==> src/rtl/imem_fetch_unit.sv <==
// Loadable instruction memory for the IF stage: runtime program-load port plus a
// registered, stall-aware fetch port. Define IMEM_BOUNDS_CHECK_EN to fault illegal fetches.
module imem_fetch_unit #(
  parameter int unsigned     XLEN        = 32,
  parameter int unsigned     DEPTH_WORDS = 64,
  parameter logic [XLEN-1:0] NOP_WORD    = 32'h00000013
) (
  input  logic            clk,
  input  logic            rst_n,
  input  logic            load_start,
  input  logic            load_valid,
  input  logic [XLEN-1:0] load_data,
  input  logic            load_last,
  output logic            load_ready,
  output logic            load_done,
  output logic            busy,
  input  logic            fetch_req,
  input  logic [31:0]     fetch_pc,
  input  logic            stall,
  output logic [XLEN-1:0] instr,
  output logic            instr_valid,
  output logic            fetch_fault
);

  localparam int unsigned AW = $clog2(DEPTH_WORDS);

  typedef enum logic [1:0] {StIdle, StLoad, StRun} state_e;

  state_e          state_q, state_d;
  logic [AW-1:0]   ptr_q, ptr_d;
  logic            load_done_q, load_done_d;
  logic [XLEN-1:0] instr_q, instr_d;
  logic            valid_q, valid_d;
  logic            fault_q, fault_d;
  logic            mem_we;
  logic [AW-1:0]   fetch_idx;
  logic            fetch_illegal;

  logic [XLEN-1:0] mem [DEPTH_WORDS];

  assign fetch_idx = fetch_pc[AW+1:2];

`ifdef IMEM_BOUNDS_CHECK_EN
  assign fetch_illegal = (fetch_pc[1:0] != 2'b00) || (fetch_pc[31:AW+2] != '0);
`else
  // Without checking the address wraps, so the upper and byte-offset bits are don't-care.
  logic unused_pc;
  assign unused_pc     = ^{fetch_pc[31:AW+2], fetch_pc[1:0]};
  assign fetch_illegal = 1'b0;
`endif

  always_comb begin
    state_d     = state_q;
    ptr_d       = ptr_q;
    load_done_d = 1'b0;
    instr_d     = instr_q;
    valid_d     = valid_q;
    fault_d     = fault_q;
    mem_we      = 1'b0;
    load_ready  = 1'b0;
    busy        = 1'b0;
    unique case (state_q)
      StIdle: begin
        valid_d = 1'b0;
        fault_d = 1'b0;
        if (load_start) begin
          state_d = StLoad;
          ptr_d   = '0;
        end
      end
      StLoad: begin
        load_ready = 1'b1;
        busy       = 1'b1;
        valid_d    = 1'b0;
        fault_d    = 1'b0;
        if (load_valid) begin
          mem_we = 1'b1;
          ptr_d  = ptr_q + AW'(1);
          if (load_last || ptr_q == AW'(DEPTH_WORDS - 1)) begin
            state_d     = StRun;
            load_done_d = 1'b1;
          end
        end
      end
      StRun: begin
        // A reload request takes priority over any fetch issued in the same cycle.
        if (load_start) begin
          state_d = StLoad;
          ptr_d   = '0;
          valid_d = 1'b0;
          fault_d = 1'b0;
        end else if (!stall) begin
          if (fetch_req) begin
            valid_d = 1'b1;
            fault_d = fetch_illegal;
            instr_d = fetch_illegal ? NOP_WORD : mem[fetch_idx];
          end else begin
            valid_d = 1'b0;
            fault_d = 1'b0;
          end
        end
      end
      default: state_d = StIdle;
    endcase
  end

  always_ff @(posedge clk or negedge rst_n) begin
    if (!rst_n) begin
      state_q     <= StIdle;
      ptr_q       <= '0;
      load_done_q <= 1'b0;
      instr_q     <= NOP_WORD;
      valid_q     <= 1'b0;
      fault_q     <= 1'b0;
    end else begin
      state_q     <= state_d;
      ptr_q       <= ptr_d;
      load_done_q <= load_done_d;
      instr_q     <= instr_d;
      valid_q     <= valid_d;
      fault_q     <= fault_d;
    end
  end

  // Storage is deliberately not reset so it can map onto block RAM.
  always_ff @(posedge clk) begin
    if (mem_we) begin
      mem[ptr_q] <= load_data;
    end
  end

  assign load_done   = load_done_q;
  assign instr       = instr_q;
  assign instr_valid = valid_q;
  assign fetch_fault = fault_q;

endmodule

==> config.mk <==
export PLATFORM = asap7
export DESIGN_NAME = imem_fetch_unit
export DESIGN_NICKNAME = d
export VERILOG_FILES = /design/src/rtl/imem_fetch_unit.sv
export SDC_FILE = /design/constraint.sdc
export NUM_CORES = 2
export LEC_CHECK = 0
export ABC_CLOCK_PERIOD_IN_PS = 460
export BUFFER_PORTS_ARGS = -buffer_cell BUFx2_ASAP7_75t_R
export CAP_MARGIN = 20
export CORE_MARGIN = 1.5
export CORE_UTILIZATION = 27
export CORNER = TC
export DETAILED_ROUTE_END_ITERATION = 8
export GPL_TIMING_DRIVEN = 0
export MAX_ROUTING_LAYER = M5
export PLACE_DENSITY_LB_ADDON = 0.12
export SYNTH_ARGS = -nofsm -noshare
export SYNTH_HDL_FRONTEND = slang
export SYNTH_SLANG_ARGS = --single-unit
==> constraint.sdc <==
# times in ps, capacitances in fF
create_clock -name clk -period 460 [get_ports clk]
set_input_delay 92 -clock clk [delete_from_list [all_inputs] [get_ports clk]]
set_output_delay 92 -clock clk [all_outputs]
set_load 0.5 [all_outputs]
==> impl_metrics.tcl <==
set metrics [dict create \
    status "finished with violations" \
    violations "negative setup slack" \
    drv_cap 0 \
    multiInputGateArea_sq_um 676.4 \
    worst_slack_ps -22.62 \
    timing.critical_path.mode_cell "BUFx2" \
    die_w_microns 75.42 \
    end_kind "register" \
    layout.cells.most_common "AO21x1" \
    synth_ff_type "DFFHQNx1" \
    cts_tree "done" \
    p_per_area_nw_per_um2 9210 \
    grt_max_degree 34 \
    coreArea_sq_um 5216 \
    netlist_area_sq_um 1416 \
    drcViolationCount 0 \
    fillers 23440 \
    critPathTopFamily "buffers and inverters" \
    worst_path_max_delay_cell "BUFx2" \
    period_share 1.049 \
    cp.required_ps 563 \
    power_w 0.01401 \
    synth_seq_cells 2090 \
    synthSimpleGateAreaFrac 0.2291 \
    clkPwrFrac 0.401 \
    wl_m3_microns 37970 \
    rsz0062_at_grt "no" \
    wl_m4_microns 10510 \
    worst_setup_path_start_kind "input port" \
    p_leak_nw 1409 \
    area_growth_pct 7.462 \
    clk_pin_slew_worst_paths_ps 16 \
    path_max_fanout 10 \
    hold_viol 0 \
    die_h_microns 75.42 \
    drive_gt1_frac 0.2362 \
    dp_hpwl_microns 59650 \
    drt_pre_antenna_iters 8 \
    syn_inst 11230 \
    ant_nets 0 \
    max_freq_ghz 2.072 \
    clk_latency_ps 134 \
    first_iter_violations 3227 \
    ctsLongestPathBuffers 4 \
    vdd_drop_max_mv 4.143 \
    synthArstFlopShare 0.02010 \
    numCtsBuffers 135 \
    io_pins 108 \
    portBuffers 43 \
    wl_per_cell_microns 6.529 \
    grt_overflow 0 \
    fin_cells 12380 \
    synth_warnings 1 \
    synth_comb_area_leader "compound AO/OA/AOI/OAI gates" \
    cpPeakStageDelay_ps 88 \
    cts_root_buf "BUFx16f" \
    post-place-ws_ps -143.4 \
    final_nets 11550 \
    h-tree-depth 4 \
    power.internal_w 0.01022 \
    num_rows 267 \
    finalSetupViolations 43 \
    min_path_type "input port to asynchronous set/reset pin" \
    globalRoutem4Util 0.06908 \
    path_class "input port to register" \
    grt_pass1_wl_microns 98000 \
    fin_crit_ps 482.6 \
    synthDistinctLibCells 38 \
    worst_pin_slew_ps 213.1 \
    grt_use_m3 0.3270 \
    slew_violations 0 \
    vias_per_cell 10.08 \
    worstPathCellList "BUFx3, INVx1, BUFx2, BUFx2, OAI21x1, AO221x1, AND4x1, AOI21x1" \
    hold_ws_ps 19.55 \
    grt_pass1_vias 91140 \
    p_sw_w 0.003792 \
    synth_xor_area_frac 0.0001133 \
    gr-usage-m2 0.3643 \
    critPathArrivalTime_ps 586 \
    synth_compound_area_frac 0.2484 \
    p_seq_frac 0.442 \
    clock_sinks 2090 \
    num_vias 124800 \
    fin_worst_skew_ps 12.15 \
    grt-busiest-layer "M2" \
    drt-m2-wl_microns 30220 \
    crit_buf_inv 4 \
    gp_congestion 0.8282 \
    ys_seq_area_frac 0.4330 \
    most-common-layout-cells "AO21x1 (2188), DFFHQNx1 (2048), NOR2x1 (2037)" \
    maxSlewHeadroom 0.3341 \
    synth_fa_ha_area_frac 0 \
    initial_core_util 0.2714 \
    num_antenna_cells 0 \
    gr-usage-all-layers 0.2100 \
    seq_area_sq_um 613.1 \
    dieArea_sq_um 5687 \
    place_inst 12120 \
    comb_power_share 0.158 \
    synth.avg_cell_area_sq_um 0.1261 \
    p_sw_frac 0.2706 \
    wirelength_microns 80830 \
]
[Yosys cell counts, types with 2 or more instances]
| library cell | number | area share |
|---|---|---|
| AO21x1 | 2188 | 0.14 |
| OR2x2 | 96 | 0.0059 |
| AO33x2 | 7 | 0.00072 |
| AND4x2 | 5 | 0.00041 |
| NOR2x1 | 2038 | 0.13 |
| NAND2x1 | 878 | 0.054 |
| OA33x2 | 15 | 0.0015 |
| AO32x1 | 2 | 0.00016 |
| BUFx2 | 817 | 0.042 |
| AND4x1 | 19 | 0.0014 |
| OA211x2 | 873 | 0.072 |
| BUFx4f | 26 | 0.0021 |
| AOI211x1 | 62 | 0.0077 |
| AOI21x1 | 11 | 0.00091 |
| AND3x1 | 106 | 0.0065 |
| DFFASRHQNx1 | 42 | 0.011 |
| NAND3x1 | 20 | 0.0023 |
| BUFx5 | 5 | 0.00041 |
| INVx1 | 883 | 0.027 |
| BUFx3 | 225 | 0.014 |
| AOI221x1 | 5 | 0.00072 |
| OAI21x1 | 132 | 0.011 |
| OR4x1 | 16 | 0.0012 |
| OA221x2 | 58 | 0.0096 |
| DFFHQNx1 | 2048 | 0.42 |
| OA21x2 | 67 | 0.0048 |
| AND2x2 | 195 | 0.012 |
| BUFx6f | 32 | 0.0033 |
| AO221x1 | 40 | 0.0041 |
| OR3x1 | 309 | 0.019 |
[final timing paths]
kind,start,slack (ps),to,cells past startpoint
max reg2reg,state_q[0],-7,mem[30][22],8
min,rst_n,20,state_q[0],4
min reg2reg,mem[63][6],67,mem[63][6],2
max,fetch_pc[3],-23,instr[24],8
max in group asynchronous,rst_n,345,instr[1],5
min in group clk,load_data[22],33,mem[5][22],2
[power groups by stage]
| stage | Combinational [W] | Clock [W] | Sequential (W) |
|---|---|---|---|
| after floorplan | 0.00139 | 0 | 0.00633 |
| after global placement | 0.00211 | 0 | 0.00636 |
| after detailed placement | 0.00212 | 0 | 0.00636 |
| after CTS | 0.00213 | 0.00558 | 0.00620 |
| after global routing | 0.00222 | 0.00574 | 0.00620 |
| final | 0.00221 | 0.00561 | 0.00619 |
[layer usage]
metal  part of all wire  vias to the layer above
M5                0.026                        0
M7                    0                        -
M6                    0                        0
M1                    -                    37440
M2                 0.37                    74500
M3                 0.47                    11750
M4                 0.13                     1129
[flip-flops by register name, summed over array words and instances (netlist names)]
name         count
instr           32
instr_valid      1
load_done        1
mem           2048
ptr_q            6
state_q          2
[repair_timing]
| action | in CTS | in global routing |
|---|---|---|
| setup buffers | 9 | 2 |
| setup endpoints to repair | 612 | 22 |
| gates cloned | 0 | 0 |
| pin swaps | 2 | 2 |
| resized for setup | 3 | 3 |
| hold buffers | 19 | 1 |
| hold endpoints to repair | 35 | 22 |
[per-stage QoR]
stage | util | cell area, sq um | setup TNS [ps]
after floorplan | - | 1418 | 0
after detailed placement | 0.2769 | 1444 | -20914
after CTS | 0.2915 | 1520 | 0
final | 0.2917 | 1522 | -197.3
after global placement | 0.2769 | 1444 | -19990
after global routing | 0.2917 | 1522 | 0
[cells by family (layout without fill, tap and decap cells)]
group	count (synthesis)	count (layout)
AOI/OAI and AO/OA	3462	3462
xor gates and xnor gates	1	1
buffers and inverters	1990	2298
DFF	2090	2090
other	2	43
and+or+nand+nor	3683	3683
[area by class of cell]
class / instances / share of cell area
Buffer: 1106 / 0.05771
Clock buffer: 213 / 0.04626
Clock inverter: 19 / 0.002156
Inverter: 884 / 0.02542
Multi-Input combinational cell: 7146 / 0.4446
Sequential cell: 2090 / 0.4030
Tap cell: 803 / 0.01539
Tie cell: 43 / 0.001236
Timing Repair Buffer: 76 / 0.004303
[worst reg2reg max path, delay by kind of cell (launching register included)]
| family | cells | stage delay [ps] |
|---|---|---|
| and+or+nand+nor | 3 | 186 |
| DFF | 1 | 82 |
| AOI/OAI and AO/OA | 1 | 42 |
| buffers and inverters | 4 | 142 |
(Power assumes the default switching activity.)
